File: config.mk
export PLATFORM = ihp-sg13g2
export DESIGN_NAME = rf_wb_sequencer
export DESIGN_NICKNAME = d
export VERILOG_FILES = /design/src/rtl/rf_pkg.sv /design/src/rtl/rr_arbiter.sv /design/src/rtl/rf_wb_sequencer.sv
export SDC_FILE = /design/constraint.sdc
export NUM_CORES = 1
export LEC_CHECK = 0
export ABC_AREA = 1
export ABC_CLOCK_PERIOD_IN_PS = 2900
export BUFFER_PORTS_ARGS = -buffer_cell sg13g2_buf_2
export CAP_MARGIN = 20
export CORE_ASPECT_RATIO = 0.7
export CORE_MARGIN = 22
export CORE_UTILIZATION = 49
export DETAILED_ROUTE_END_ITERATION = 8
export GPL_ROUTABILITY_DRIVEN = 1
export PLACE_DENSITY = 0.9
export REMOVE_ABC_BUFFERS = 1
export SYNTH_ARGS = -nofsm -noshare
export SYNTH_HDL_FRONTEND = slang
export SYNTH_HIERARCHICAL = 1
export SYNTH_SLANG_ARGS = --single-unit
File: constraint.sdc
create_clock -name clk -period 2.9 [get_ports clk]
set_input_delay 0.435 -clock clk [delete_from_list [all_inputs] [get_ports clk]]
set_output_delay 0.435 -clock clk [all_outputs]
set_load 0.05 [all_outputs]
File: src/rtl/rf_pkg.sv
// Shared types and constants for the register-file writeback sequencer.
// The boot-constant preload table is only used when RF_PRELOAD_EN is defined.
package rf_pkg;

    localparam int DATA_W      = 48;
    localparam int ADDR_W      = 4;
    localparam int N_REGS      = 15;
    localparam int PRELOAD_LEN = 6;

    typedef enum logic [1:0] {
        CLEAR   = 2'd0,
        PRELOAD = 2'd1,
        RUN     = 2'd2
    } rf_seq_state_t;

    typedef struct packed {
        logic [ADDR_W-1:0] addr;
        logic [DATA_W-1:0] data;
    } rf_wr_t;

    localparam rf_wr_t PRELOAD_TBL [PRELOAD_LEN] = '{
        '{addr: 4'd4,  data: 48'd69540876599103},
        '{addr: 4'd6,  data: 48'd1103823438081},
        '{addr: 4'd10, data: 48'd25},
        '{addr: 4'd11, data: 48'd100},
        '{addr: 4'd12, data: 48'd4},
        '{addr: 4'd13, data: 48'd3}
    };

endpackage

File: src/rtl/rr_arbiter.sv
// Combinational round-robin arbiter: grants the first requester at or after ptr,
// wrapping past N-1 to 0. The caller owns and advances the pointer.
module rr_arbiter #(
    parameter int N     = 3,
    parameter int IDX_W = (N > 1) ? $clog2(N) : 1
) (
    input  logic [N-1:0]     req,
    input  logic [IDX_W-1:0] ptr,
    output logic [N-1:0]     gnt,
    output logic [IDX_W-1:0] idx
);

    logic             found_s;
    logic [IDX_W-1:0] cand_s;

    // Scan from ptr upward with wrap; first valid requester wins.
    always_comb begin
        gnt     = '0;
        idx     = '0;
        found_s = 1'b0;
        cand_s  = '0;
        for (int off = 0; off < N; off++) begin
            cand_s = IDX_W'((int'(ptr) + off) % N);
            if (!found_s && req[cand_s]) begin
                found_s     = 1'b1;
                gnt[cand_s] = 1'b1;
                idx         = cand_s;
            end else begin
                found_s = found_s;
            end
        end
    end

endmodule

File: src/rtl/rf_wb_sequencer.sv
// Sole owner of the regfile write port: clears all registers after reset, optionally
// writes the boot preload (RF_PRELOAD_EN), then round-robins writeback requesters.
module rf_wb_sequencer
    import rf_pkg::*;
#(
    parameter int N_REQ = 3
) (
    input  logic                    clk,
    input  logic                    rst,
    input  logic [N_REQ-1:0]        req_valid,
    input  logic [N_REQ*ADDR_W-1:0] req_addr,
    input  logic [N_REQ*DATA_W-1:0] req_data,
    output logic [N_REQ-1:0]        req_ready,
    output logic                    rf_we,
    output logic [ADDR_W-1:0]       rf_wa,
    output logic [DATA_W-1:0]       rf_wd,
    output logic                    init_done,
    output logic                    addr_err
);

    localparam int PTR_W = (N_REQ > 1) ? $clog2(N_REQ) : 1;

    rf_seq_state_t     state_q, state_d;
    logic [ADDR_W-1:0] idx_q, idx_d;
    logic [PTR_W-1:0]  rr_ptr_q, rr_ptr_d;
    logic              rf_we_q, rf_we_d;
    logic [ADDR_W-1:0] rf_wa_q, rf_wa_d;
    logic [DATA_W-1:0] rf_wd_q, rf_wd_d;
    logic              init_done_q, init_done_d;
    logic              addr_err_q, addr_err_d;

    logic [N_REQ-1:0]  arb_req_s;
    logic [N_REQ-1:0]  gnt_s;
    logic [PTR_W-1:0]  gnt_idx_s;
    logic              accept_s;
    logic [ADDR_W-1:0] acc_addr_s;
    logic [DATA_W-1:0] acc_data_s;

    // Grants only in RUN; a reset cycle must not hand out a grant it will then drop.
    always_comb begin
        if ((state_q == RUN) && !rst) begin
            arb_req_s = req_valid;
        end else begin
            arb_req_s = '0;
        end
    end

    rr_arbiter #(
        .N     (N_REQ),
        .IDX_W (PTR_W)
    ) u_arb (
        .req (arb_req_s),
        .ptr (rr_ptr_q),
        .gnt (gnt_s),
        .idx (gnt_idx_s)
    );

    assign req_ready  = gnt_s;
    assign accept_s   = |gnt_s;
    assign acc_addr_s = req_addr[gnt_idx_s*ADDR_W +: ADDR_W];
    assign acc_data_s = req_data[gnt_idx_s*DATA_W +: DATA_W];

    // Next-state: sequencing through CLEAR/PRELOAD and the RUN-phase write path.
    always_comb begin
        state_d     = state_q;
        idx_d       = idx_q;
        rr_ptr_d    = rr_ptr_q;
        rf_we_d     = 1'b0;
        rf_wa_d     = rf_wa_q;
        rf_wd_d     = rf_wd_q;
        init_done_d = init_done_q;
        addr_err_d  = 1'b0;
        case (state_q)
            CLEAR: begin
                rf_we_d = 1'b1;
                rf_wa_d = idx_q;
                rf_wd_d = '0;
                if (idx_q == ADDR_W'(N_REGS - 1)) begin
                    idx_d = '0;
`ifdef RF_PRELOAD_EN
                    state_d = PRELOAD;
`else
                    state_d     = RUN;
                    init_done_d = 1'b1;
`endif
                end else begin
                    idx_d = idx_q + ADDR_W'(1);
                end
            end
            PRELOAD: begin
`ifdef RF_PRELOAD_EN
                rf_we_d = 1'b1;
                rf_wa_d = PRELOAD_TBL[idx_q[2:0]].addr;
                rf_wd_d = PRELOAD_TBL[idx_q[2:0]].data;
                if (idx_q == ADDR_W'(PRELOAD_LEN - 1)) begin
                    idx_d       = '0;
                    state_d     = RUN;
                    init_done_d = 1'b1;
                end else begin
                    idx_d = idx_q + ADDR_W'(1);
                end
`else
                state_d = CLEAR;
                idx_d   = '0;
`endif
            end
            RUN: begin
                if (accept_s) begin
                    if (gnt_idx_s == PTR_W'(N_REQ - 1)) begin
                        rr_ptr_d = '0;
                    end else begin
                        rr_ptr_d = gnt_idx_s + PTR_W'(1);
                    end
                    // Illegal destinations are still consumed so the requester never stalls.
                    if (acc_addr_s < ADDR_W'(N_REGS)) begin
                        rf_we_d = 1'b1;
                        rf_wa_d = acc_addr_s;
                        rf_wd_d = acc_data_s;
                    end else begin
                        addr_err_d = 1'b1;
                    end
                end else begin
                    rr_ptr_d = rr_ptr_q;
                end
            end
            default: begin
                state_d = CLEAR;
                idx_d   = '0;
            end
        endcase
    end

    // State and output registers with synchronous reset.
    always_ff @(posedge clk) begin
        if (rst) begin
            state_q     <= CLEAR;
            idx_q       <= '0;
            rr_ptr_q    <= '0;
            rf_we_q     <= 1'b0;
            rf_wa_q     <= '0;
            rf_wd_q     <= '0;
            init_done_q <= 1'b0;
            addr_err_q  <= 1'b0;
        end else begin
            state_q     <= state_d;
            idx_q       <= idx_d;
            rr_ptr_q    <= rr_ptr_d;
            rf_we_q     <= rf_we_d;
            rf_wa_q     <= rf_wa_d;
            rf_wd_q     <= rf_wd_d;
            init_done_q <= init_done_d;
            addr_err_q  <= addr_err_d;
        end
    end

    assign rf_we     = rf_we_q;
    assign rf_wa     = rf_wa_q;
    assign rf_wd     = rf_wd_q;
    assign init_done = init_done_q;
    assign addr_err  = addr_err_q;

endmodule

; Word level (Yosys, flattened, before mapping)
; Index checks and enable logic that the tools add are counted.
[word_totals]
reg_bits = 63
latchBits = 0
ramBits = 0
mem_bits_ro = 0
output_inout_bits = 58
wordCells = 88
memories = 0
[op_classes]
n_addsub = 4
n_mul = 1
n_div = 3
order_cmp = 7
eq_ne = 6
n_shift = 2
n_mux = 36
n_bitwise = 4
n_reduce_logical = 17
[ops]
columns = op, count
row1 = $shiftx A144 B9 Y48, 1
row2 = $mux W48, 2
row3 = $pmux W48 S2, 1
row4 = $mod A32 B3 Y32 const B, 2
row5 = $mod A3 B3 Y32 const B, 1
row6 = $pmux W4 S2, 2
row7 = $mux W3, 4
row8 = $mux W4, 3
row9 = $shiftx A12 B5 Y4, 1
row10 = $mux W1, 11
row11 = $mux W2, 5
row12 = $lt A2 B3 Y1 const B, 3
row13 = $bmux W1 S2, 3
row14 = $demux W1 S2, 3
row15 = $ge A2 B1 Y1 const B, 3
row16 = $logic_and A1 B1 Y1, 6
row17 = $or A3 B3 Y3, 2
row18 = $reduce_and A2 Y1, 3
row19 = $reduce_or A3 Y1, 2
row20 = $add A4 B1 Y4 const B, 1
row21 = $eq A2 B2 Y1 const B, 2
row22 = $eq A4 B4 Y1 const B, 1
row23 = $lt A4 B4 Y1 const B, 1
row24 = $mul A2 B2 Y4 const B, 1
row25 = 12 further kinds, 16

; Logic depth before layout (Yosys ltp)
; Gate-level depths: netlist of run 1.
[logic_depth]
ltp_word = 17
ltp_mapped = 26
ltp_nobuf = 22

; Cells and area by module
; The synthesis of run 1 kept the hierarchy.
[modules_own_cells]
columns = mod, instances, cells_per_inst, area_each_um2, seq_area_each_um2
row1 = rf_wb_sequencer, 1, 536, 6941.8, 3037.3
row2 = rr_arbiter, 1, 39, 317.5, 0.0

; Worst setup path after synthesis of run 1
; Ideal clock, no wire load.
[synth_timing]
path_type = input -> register
from = input port rst
to = register rf_wd_q[10], in the netlist rf_wd[10]
setup_ps = 126
t_arrival_ps = 2362
t_required_ps = 2774
setup_slack_ps = 411
path_stages = 23
path_buffers = 6
cell_sequence = buf_1 nor2_1 inv_1 nor2b_1 nand2_1 nand3_1 nor3_1 nor2b_1 nand2_1 buf_1 buf_8 nor2_1 buf_4 nand2_1 nand2_1 nor2b_1 nor2_2 nand2_2 nand2_1 buf_8 buf_4 nand3_1 a21oi_1
[synth_rtl]
columns = element, line
row1 = from (decl), rf_wb_sequencer.sv:9  ; input logic rst,
row2 = $logic_not A1 Y1 (*), rf_wb_sequencer.sv:41  ; if ((state_q == RUN) && !rst) begin
row3 = $logic_and A1 B1 Y1 (*), rf_wb_sequencer.sv:41
row4 = $mux W3 (*), rf_wb_sequencer.sv:41
row5 = named net arb_req_s[1], rf_wb_sequencer.sv:32  ; logic [N_REQ-1:0] arb_req_s;
row6 = $bmux W1 S2, rr_arbiter.sv:24  ; if (!found_s && req[cand_s]) begin
row7 = $mux W1 (not written as such), rr_arbiter.sv:24
row8 = $mux W1, rr_arbiter.sv:24
row9 = $logic_not A1 Y1, rr_arbiter.sv:24
row10 = $logic_and A1 B1 Y1, rr_arbiter.sv:24
row11 = $mux W1, rr_arbiter.sv:24
row12 = $logic_not A1 Y1, rr_arbiter.sv:24
row13 = $logic_and A1 B1 Y1, rr_arbiter.sv:24
row14 = $mux W3 (*), rr_arbiter.sv:24
row15 = named net req_ready[1], rf_wb_sequencer.sv:13  ; output logic [N_REQ-1:0] req_ready,
row16 = $reduce_or A3 Y1 (*), rf_wb_sequencer.sv:59  ; assign accept_s = |gnt_s;
row17 = $ne A2 B2 Y1 (no source line) (*), --
row18 = $reduce_and A3 Y1 (no source line) (*), --
row19 = to (signal assigned), rf_wb_sequencer.sv:150  ; rf_wd_q <= rf_wd_d;
row20 = to (decl), rf_wb_sequencer.sv:28  ; logic [DATA_W-1:0] rf_wd_q, rf_wd_d;
; Mark *: on every way through the listed nets, which the timed path passes. The rest lies on a longest branch. The select of a mux whose other input is x is not followed.
; A chain may end at the register's enable or synchronous reset.

; Worst setup path after layout of run 1
[layout_timing]
from = register state_q[1]
to = register rf_wd_q[16], in the netlist rf_wd[16]
[layout_via]
elab_chain_len = 17
[layout_lines]
columns = element, line
row1 = from (decl), rf_wb_sequencer.sv:23  ; rf_seq_state_t state_q, state_d;
row2 = from (signal assigned), rf_wb_sequencer.sv:145  ; state_q <= state_d;
row3 = $eq A2 B2 Y1 (*), rf_wb_sequencer.sv:41
row4 = $logic_and A1 B1 Y1 (*), rf_wb_sequencer.sv:41
row5 = $mux W3 (*), rf_wb_sequencer.sv:41
row6 = named net arb_req_s[1], rf_wb_sequencer.sv:32
row7 = $bmux W1 S2, rr_arbiter.sv:24
row8 = $mux W1 (not written as such), rr_arbiter.sv:24
row9 = $mux W1, rr_arbiter.sv:24
row10 = $logic_not A1 Y1, rr_arbiter.sv:24
row11 = (+2 left out), --
row12 = $logic_not A1 Y1, rr_arbiter.sv:24
row13 = $logic_and A1 B1 Y1, rr_arbiter.sv:24
row14 = $mux W2, rr_arbiter.sv:24
row15 = $mul A2 B2 Y4, rf_wb_sequencer.sv:61  ; assign acc_data_s = req_data[gnt_idx_s*DATA_W +: DATA_W];
row16 = $shiftx A144 B9 Y48, rf_wb_sequencer.sv:61
row17 = $mux W48, rf_wb_sequencer.sv:115  ; if (acc_addr_s < ADDR_W'(N_REGS)) begin
row18 = $mux W48, rf_wb_sequencer.sv:108  ; if (accept_s) begin
row19 = $pmux W48 S2, rf_wb_sequencer.sv:73  ; case (state_q)
; Marked as above.

==> results of run 1 <==
-- placed cells by master (no fill, tap or decap), drive strengths merged --
| master | synthesis | routed |
|---|---|---|
| buf | 43 | 294 |
| nand2 | 228 | 228 |
| nand3 | 104 | 104 |
| dfrbpq | 62 | 62 |
| tiehi | 1 | 62 |
| a21oi | 57 | 57 |
| nor2 | 27 | 27 |
| inv | 21 | 23 |
| nor2b | 10 | 10 |
| o21ai | 9 | 9 |
| nor3 | 8 | 8 |
| a22oi | 2 | 2 |
| nand3b | 1 | 1 |
| xnor2 | 1 | 1 |
| nand2b | 1 | 1 |
-- area by class of cell --
type | instances | share of cell area
multi-input cells | 448 | 0.350
flip-flops and latches | 62 | 0.291
repair buffers | 277 | 0.231
clock buffers | 17 | 0.0718
tie cells | 62 | 0.0431
inverters | 21 | 0.0117
clock inverters | 2 | 0.00104
-- path summary, 6_finish.rpt --
kind / startpoint / to / slack (ns) / cells after the start
worst max-delay path: state_q[1] / rf_wd[16] / 0.27 / 20
worst min-delay path: init_done / init_done / 0.30 / 2
worst max register to register: state_q[1] / rf_wd[16] / 0.27 / 20
worst min register to register: init_done / init_done / 0.30 / 2
-- worst max-delay path: stages, from the launching register on --
cell and delay (ns):
dfrbpq_1 0.18, inv_1 0.09, nor2_1 0.11, inv_1 0.11
nor2b_1 0.14, nand2_1 0.13, nand3_1 0.11, nor3_1 0.05
nor2b_1 0.07, nand2_1 0.20, nor2_2 0.20, nand2_1 0.11
nand2_1 0.05, nor2_1 0.07, nor2_2 0.10, nand2_2 0.07
nand2_1 0.14, buf_2 0.17, buf_1 0.18, nand3_1 0.11
a21oi_1 0.11
-- registers in the layout, indices dropped and copies added (netlist names) --
name and cells:
rf_wa 4, rf_we 1, idx_q 4, rr_ptr_q 2, addr_err 1, state_q 1, rf_wd 48, init_done 1
-- routing by layer --
layer / GRT usage / up-vias / wire (um)
Metal1: - / 2488 / -
Metal5: 0 / - / 2
Metal3: 0.179 / 126 / 10500
Metal4: 0 / 2 / 591
Metal2: 0.269 / 2232 / 11600
-- timing repair --
item                                   CTS  global route
setup endpoints to repair                0            11
gates resized for setup                  0             1
endpoints found under the hold margin    0             0
-- kinds of logic after synthesis --
group / share of synthesized area
flops: 0.418
other cells: 0.00100
xor+xnor: 0.00200
compound gates: 0.0862
simple gates: 0.414
buf+inv: 0.0785
-- power by group --
part | total (mW) | internal (mW) | switching, mW
Clock | 1.14 | 0.825 | 0.311
Combinational | 0.139 | 0.0757 | 0.0629
Sequential | 1.17 | 1.16 | 0.00299
-- per-stage QoR --
stage	cell area [um2]	power (mW)	setup WS [ns]	util
2_1_floorplan	7250	1.22	-1.40	-
3_3_place_gp	9670	1.31	0.279	0.679
3_5_place_dp	9670	1.31	-0.0194	0.679
4_1_cts	10400	2.45	0.235	0.732
5_1_grt	10400	2.50	0.0780	0.732
6_report	10400	2.44	0.267	0.732
==> flow_summary.toml, run 1 <==
[run_status]
outcome = "finished, violations left"
violations = "fanout limit"

[sta]
fin_setup_tns_ns = 0
finClkSkew_ns = 0.00510
fmax_mhz = 380
finalHoldViolCount = 0
hold_ws_ns = 0.297
setup_violations = 0
rsz0062_at_grt = "false"
max_slew_margin = 0.893
worstMarginPinSlew_ns = 0.268
fin_crit_sh = 0.908
timing.final.crit_period_ns = 2.63
drv_fanout = 1
drv_slew = 0

[global_routing]
grt_pass1_wl_mm = 34.3
grt_max_degree = 17
grt_usage = 0.110
grt_antenna_before_repair = 0
grt-ovfl-total = 0
grt_pass1_vias = 4863

[clocking]
cts.path.max_buffers = 2
clockRootBuffer = "buf_8"
postCtsHoldBufs = 0
cts-buffers-inserted = 17
insertion_delay_ns = 0.29
cts_setup_buffers = 0
cts_tree = "done"
cts_max_level = 4
path_clk_slew_ns = 0.03
clock-sinks = 62

[route]
wl_per_cell_um = 25.6
drtAntennaViolNets = 0
viasPerCell = 5.45
wirelength_mm = 22.8
dr.pass1.iters = 4
drc_errors = 0
vias = 4848
drtIter0Drc = 316

[power]
p_leak_nw = 311
ir_drop_mv = 9.43
power-per-cell-area_nw_per_um2 = 234

[hold_path]
hp-class = "reg -> reg"

[synthesis]
synth-seq-cells = 62
yosys_warnings = 4
syn_inst = 575
syn_area_um2 = 7260
synth_ff_type = "dfrbpq_1"
post-synth-top-count-cell = "nand2_1"
ys_seq_area_frac = 0.418
yosysTopAreaCell = "dfrbpq_1"
synth_top_area_frac = 0.418
synth_cell_types = 22
ys_top_cells_by_count = "nand2_1 (224), nand3_1 (104), dfrbpq_1 (62)"
synth_area_leaders = "dfrbpq_1 (42%), nand2_1 (22%), nand3_1 (13%), a21oi_1 (7.0%), buf_1 (2.9%)"
syn_area_per_cell_um2 = 12.6

[layout]
antennaDiodeCount = 0
nets = 1050
multiInputGateArea_um2 = 3650
n_fill_cell = 676
final_cells = 889
seqCellArea_um2 = 3040
syn2layout_area_growth_pct = 43.7
layout-drive-gt1-share = 0.283

[die]
core_um2 = 14200
die_h_um = 146
die_width_um = 189
fp-row-count = 26
taps = 0
die_area_um2 = 27600
initial_utilization = 0.510
io_pins = 219

[critical_path]
path_max_fanout = 8
critPathKind = "reg -> reg"
cp.required_ns = 3.05
crit_path_end_kind = "flip-flop"
worst_ep_arrival_time_ns = 2.78
start_kind = "flip-flop"

[flow_run]
cap_violations = 0

[placed_design]
placed_cells = 870
dp_hpwl_mm = 19.4
gp_congestion = 0.629
io_buffers = 218
No activity file was read; power rests on OpenSTA's default activity.
==> run 2: changes to the inputs <==
Settings changed: ABC_AREA 1 to 0, CORE_UTILIZATION 49 to 48, CTS_BUF_LIST set to sg13g2_buf_8.
==> run 2 against run 1 <==
  * The run still ends with fanout limit unresolved
  * Synthesized cell count down 31%
  * Wire length down 13%
  * Clock power is 42% lower
  * Clock skew fell by 0.0020 ns
  * Count of clock-buffer cells in the layout unchanged
  * Critical path depth fell by 8
  * Critical path type unchanged
  * Critical endpoint is now rf_wd[25]
==> flow_summary.toml, run 2 <==
[run_status]
outcome = "finished, violations left"
violations = "fanout limit"

[route]
wirelength_mm = 19.9
drtAntennaViolNets = 0
drc_errors = 0
wl_per_cell_um = 28.2
dr.pass1.iters = 4
vias = 3998
drtIter0Drc = 197
viasPerCell = 5.67

[clocking]
clock-sinks = 62
insertion_delay_ns = 0.22
cts_tree = "done"
postCtsHoldBufs = 0
cts.path.max_buffers = 2
cts_max_level = 4
cts_setup_buffers = 0
clockRootBuffer = "buf_8"
cts-buffers-inserted = 17
cts-resized-gates = 0
path_clk_slew_ns = 0.03

[die]
core_um2 = 14000
fp-row-count = 26
die_area_um2 = 26800
taps = 0
initial_utilization = 0.488
die_width_um = 186
die_h_um = 144
io_pins = 219

[layout]
layout_commonest_cell = "buf_2"
final_cell_mix = "buf_2 (219), dfrbpq_1 (62), tiehi (62)"
nets = 866
n_fill_cell = 652
largest_reg_flops = 48
syn2layout_area_growth_pct = 42.1
fin_area_um2 = 9670
antennaDiodeCount = 0
layout-drive-gt1-share = 0.338

[critical_path]
crit_path_end_kind = "flip-flop"
start_kind = "flip-flop"
cp.required_ns = 3.00
path_max_fanout = 8
critPathKind = "reg -> reg"
worst_ep_arrival_time_ns = 2.64

[synthesis]
ys_seq_area_frac = 0.446
synth_top_area_frac = 0.446
synthSimpleGateAreaFrac = 0.146
synth_compound_area_frac = 0.200
yosysTopAreaCell = "dfrbpq_1"
syn_inst = 395
synth_ff_type = "dfrbpq_1"
yosys_warnings = 4
syn_area_per_cell_um2 = 17.2
syn_area_um2 = 6810
synthMuxAreaShare = 0.144
post-synth-top-count-cell = "dfrbpq_1"
synth_xor_area_frac = 0.00213
synth_comb_area_leader = "compound AO/OA/AOI/OAI gates"
ys_top_cells_by_count = "dfrbpq_1 (62), nor3_1 (57), mux2_1 (54)"
synth_cell_types = 26
synth_area_leaders = "dfrbpq_1 (45%), mux2_1 (14%), a21o_1 (9.5%), a22oi_1 (8.3%), nor3_1 (7.6%)"
synth-seq-cells = 62

[power]
p_leak_nw = 339
power-per-cell-area_nw_per_um2 = 204
ir_drop_mv = 2.73
finalPower_mw = 1.98

[placed_design]
place_area_um2 = 9260
gp_congestion = 0.610
dpl_worst_slack_ns = 0.188
dp_hpwl_mm = 17.1
io_buffers = 218

[sta]
drv_fanout = 1
worstMarginPinSlew_ns = 0.347
setup_slack_ns = 0.355
drv_slew = 0
hold_ws_ns = 0.306
rsz0062_at_grt = "false"
finClkSkew_ns = 0.00312
max_slew_margin = 0.861
timing.final.crit_period_ns = 2.55
fin_crit_sh = 0.878
fin_setup_tns_ns = 0
setup_violations = 0
finalHoldViolCount = 0
fmax_mhz = 393

[global_routing]
grt_pass1_wl_mm = 29.1
grt_usage = 0.0981
grt_pass1_vias = 4124
grt-ovfl-total = 0
grt_antenna_before_repair = 0
grt_max_degree = 17

[hold_path]
hp-class = "reg -> reg"

[flow_run]
cap_violations = 0
[run 2: cell types whose count changed in the layout (fill, tap and decap cells not counted), moves of 5 or more]
cell / previous run / this run
buf_8: 1 / 17
mux2_1: 0 / 54
nor3_1: 8 / 57
a21oi_1: 56 / 9
nor2b_1: 10 / 5
nor2_1: 23 / 16
a22oi_1: 2 / 52
a21o_1: 0 / 51
inv_1: 19 / 9
buf_16: 16 / 0
nand2_1: 224 / 6
nand3_1: 104 / 1
[run 2: final cells by class]
type / count / area [um2] / area share
Timing Repair Buffer: 273 / 2390 / 0.247
Multi-Input combinational cell: 282 / 3350 / 0.346
Clock buffer: 17 / 401 / 0.0415
Sequential cell: 62 / 3040 / 0.314
Clock inverter: 2 / 10.9 / 0.00113
Tie cell: 62 / 450 / 0.0465
Inverter: 7 / 38.1 / 0.00394
[run 2: kinds of logic (layout without fill, tap and decap cells)]
logic type,count (synthesis),count (layout)
AOI/OAI and AO/OA,119,119
and+or+nand+nor,108,108
DFF,62,62
muxes,54,54
buffers and inverters,50,299
other,1,62
xor gates and xnor gates,1,1
[run 2: worst max-delay path, cell delays in order, from the launching register on]
cell	delay [ns]
dfrbpq_1	0.26
nor2b_1	0.20
and2_1	0.15
nand3b_1	0.14
nand2_1	0.07
nor2_1	0.13
nor2b_1	0.24
a22oi_1	0.20
or4_1	0.33
a21oi_2	0.20
buf_2	0.18
buf_1	0.17
a21o_1	0.14
[run 2: power by group]
group | switching [mW] | internal, mW | total, mW
combinational | 0.0590 | 0.0857 | 0.145
sequential | 0.00260 | 1.16 | 1.17
clock | 0.237 | 0.427 | 0.664
[run 2: path summary, 6_finish.rpt]
check,slack [ns],endpoint,depth (start not counted),startpoint
setup / recovery,0.35,rf_wd[25],12,state_q[1]
hold / removal,0.31,rf_wd[4],1,rf_wd[4]
setup reg to reg,0.35,rf_wd[25],12,state_q[1]
hold reg to reg,0.31,rf_wd[4],1,rf_wd[4]
[run 2: per-layer routing]
layer	vias up	routed length [um]	global-route usage
Metal1	2069	-	-
Metal2	1838	10100	0.243
Metal3	89	9330	0.160
Metal4	2	412	0
Metal5	-	10	0
[run 2: per-stage QoR]
step	utilization	instances
finish	0.693	705
global route	0.693	705
CTS	0.693	705
detailed placement	0.663	686
global placement	0.663	686
floorplan	-	413
==> run 3: changes to the inputs <==
Settings changed: ABC_AREA 0 to 1, BUFFER_PORTS_ARGS -buffer_cell sg13g2_buf_2 to unset, CORE_UTILIZATION 48 to 60, DONT_BUFFER_PORTS set to 1, PLACE_DENSITY 0.9 to 0.85, TNS_END_PERCENT set to 30.
==> run 3 against run 2 <==
  * Global-route usage grew 0.60 points
  * Clock skew barely moved
  * Core utilization shrank 1.2 points
  * The flow still finishes with violations (fanout limit)
  * Worst hold slack worse by 0.035 ns
  * Highest routed layer is now Metal4
==> flow_summary.toml, run 3 (synthesis results as in run 1) <==
[sta]
worstMarginPinSlew_ns = 0.275
drv_slew = 0
hold_ws_ns = 0.271
drv_fanout = 1
timing.final.crit_period_ns = 2.72
finalHoldViolCount = 0
setup_violations = 0
fin_crit_sh = 0.939
rsz0062_at_grt = "false"
max_slew_margin = 0.890
fmax_mhz = 367
finClkSkew_ns = 0.00289

[power]
p_clk_frac = 0.351
p_leak_nw = 260
power-per-cell-area_nw_per_um2 = 233
p_comb_frac = 0.026
ir_drop_mv = 5.98
power_switching_mw = 0.272
p_sw_frac = 0.144
seq_power_share = 0.623
internal-power_mw = 1.61

[die]
taps = 0
die_h_um = 136
die_width_um = 175
die_area_um2 = 23900
fp-row-count = 24
io_pins = 219
initial_utilization = 0.611
core_um2 = 11900

[clocking]
insertion_delay_ns = 0.22
postCtsHoldBufs = 0
clockRootBuffer = "buf_8"
cts.path.max_buffers = 2
path_clk_slew_ns = 0.03
cts-buffers-inserted = 17
clock-sinks = 62
cts_max_level = 4
cts_tree = "done"

[layout]
final_util = 0.681
multiInputGateArea_um2 = 3650
n_fill_cell = 649
layout-drive-gt1-share = 0.0523
nets = 830
seqCellArea_um2 = 3040
final_cells = 669
layout_commonest_cell = "nand2_1"
largest_reg_flops = 48
final_cell_mix = "nand2_1 (224), nand3_1 (104), dfrbpq_1 (62), tiehi (62), a21oi_1 (56)"
antennaDiodeCount = 0
syn2layout_area_growth_pct = 11.5

[critical_path]
worst_r2r_path_depth = 20
cp.required_ns = 2.99
timing.rr.end = "rf_wd[0]"
crit_end = "rf_wd[0]"
reg2reg_from = "state_q[1]"
cp-startpoint = "state_q[1]"
start_kind = "flip-flop"
rrSetupSlack_ns = 0.18
critPathKind = "reg -> reg"
crit_path_end_kind = "flip-flop"
worst_ep_arrival_time_ns = 2.82
path_max_fanout = 8

[global_routing]
grt_max_degree = 56
grt_pass1_vias = 3901
grt_antenna_before_repair = 0
grt_pass1_wl_mm = 27.5
grt-ovfl-total = 0
grt_usage = 0.104

[run_status]
outcome = "finished, violations left"
violations = "fanout limit"

[route]
wl_metal3_mm = 9.11
drc_errors = 0
wl_per_cell_um = 27.7
vias = 3927
wl_metal2_mm = 9.04
wirelength_mm = 18.5
wl_metal4_um = 384
dr.pass1.iters = 4
drtAntennaViolNets = 0
viasPerCell = 5.87
drtIter0Drc = 277

[hold_path]
hold_start = "rst"
hp-class = "in -> reg"

[placed_design]
placed_cells = 643
gp_congestion = 0.636
dp_hpwl_mm = 15.8
io_buffers = 0

[flow_run]
cap_violations = 0
## run 3: cell types whose count changed in the layout (fill, tap and decap cells not counted), moves of 5 or more
cell | previous run | this run
nand2_1 | 6 | 224
a21o_1 | 51 | 0
buf_2 | 219 | 5
a22oi_1 | 52 | 2
inv_1 | 9 | 19
a21oi_1 | 9 | 56
nor3_1 | 57 | 8
nor2_1 | 16 | 23
nor2b_1 | 5 | 10
mux2_1 | 54 | 0
nand3_1 | 1 | 104
## run 3: repair_timing
action                                  CTS  global route
endpoints found under the hold margin     0             0
resized for setup                         0             2
endpoints found under the setup margin    0            46
setup buffers                             0             7
## run 3: area by class of cell
| type | instances | area share |
|---|---|---|
| flip-flops and latches | 62 | 0.375 |
| clock inverters | 2 | 0.00135 |
| clock buffers | 17 | 0.0496 |
| multi-input cells | 448 | 0.451 |
| tie cells | 62 | 0.0556 |
| repair buffers | 57 | 0.0522 |
| inverters | 21 | 0.0150 |
## run 3: metrics by stage
stage | power, mW | area (um2) | setup TNS [ns] | setup WS (ns)
2_1_floorplan | 1.22 | 7250 | -70.84 | -1.40
3_3_place_gp | 1.23 | 7620 | 0 | 0.298
3_5_place_dp | 1.23 | 7620 | 0 | 0.112
4_1_cts | 1.89 | 8030 | 0 | 0.141
5_1_grt | 1.93 | 8090 | 0 | 0.000428
6_report | 1.88 | 8090 | 0 | 0.176
## run 3: worst min path at each step
| stage | endpoint | cells after the start |
|---|---|---|
| after floorplan | idx_q[3] | 2 |
| after global placement | idx_q[3] | 2 |
| after detailed placement | idx_q[3] | 2 |
| after CTS | rf_wd[40] | 1 |
| after global routing | rf_wd[40] | 1 |
| final | rf_wd[40] | 1 |
## run 3: per-layer routing
metal / track usage / vias up / share of wire
Metal5: 0 / - / 0
Metal4: 0 / 0 / 0.021
Metal3: 0.181 / 111 / 0.49
Metal2: 0.244 / 1767 / 0.49
Metal1: - / 2049 / -
## run 3: worst max-delay path: stages, from the launching register on
cell and delay, ns:
dfrbpq_1 0.26, inv_1 0.16, nor2_1 0.12, inv_1 0.09, nor2b_1 0.14, nand2_1 0.11, nand3_1 0.10, nor3_1 0.06
nor2b_1 0.07, nand2_1 0.19, nor2_2 0.21, nand2_1 0.09, nand2_1 0.05, nor2_1 0.07, nor2_2 0.09, nand2_2 0.07
nand2_1 0.12, buf_2 0.18, buf_1 0.18, nand3_1 0.12, a21oi_1 0.09
## run 3: power by group through the flow
stage,Sequential [mW],Combinational [mW],Clock (mW)
2_1_floorplan,1.18,0.0398,0
3_3_place_gp,1.18,0.0451,0
3_5_place_dp,1.18,0.0467,0
4_1_cts,1.17,0.0469,0.672
5_1_grt,1.17,0.0563,0.707
6_report,1.17,0.0493,0.661
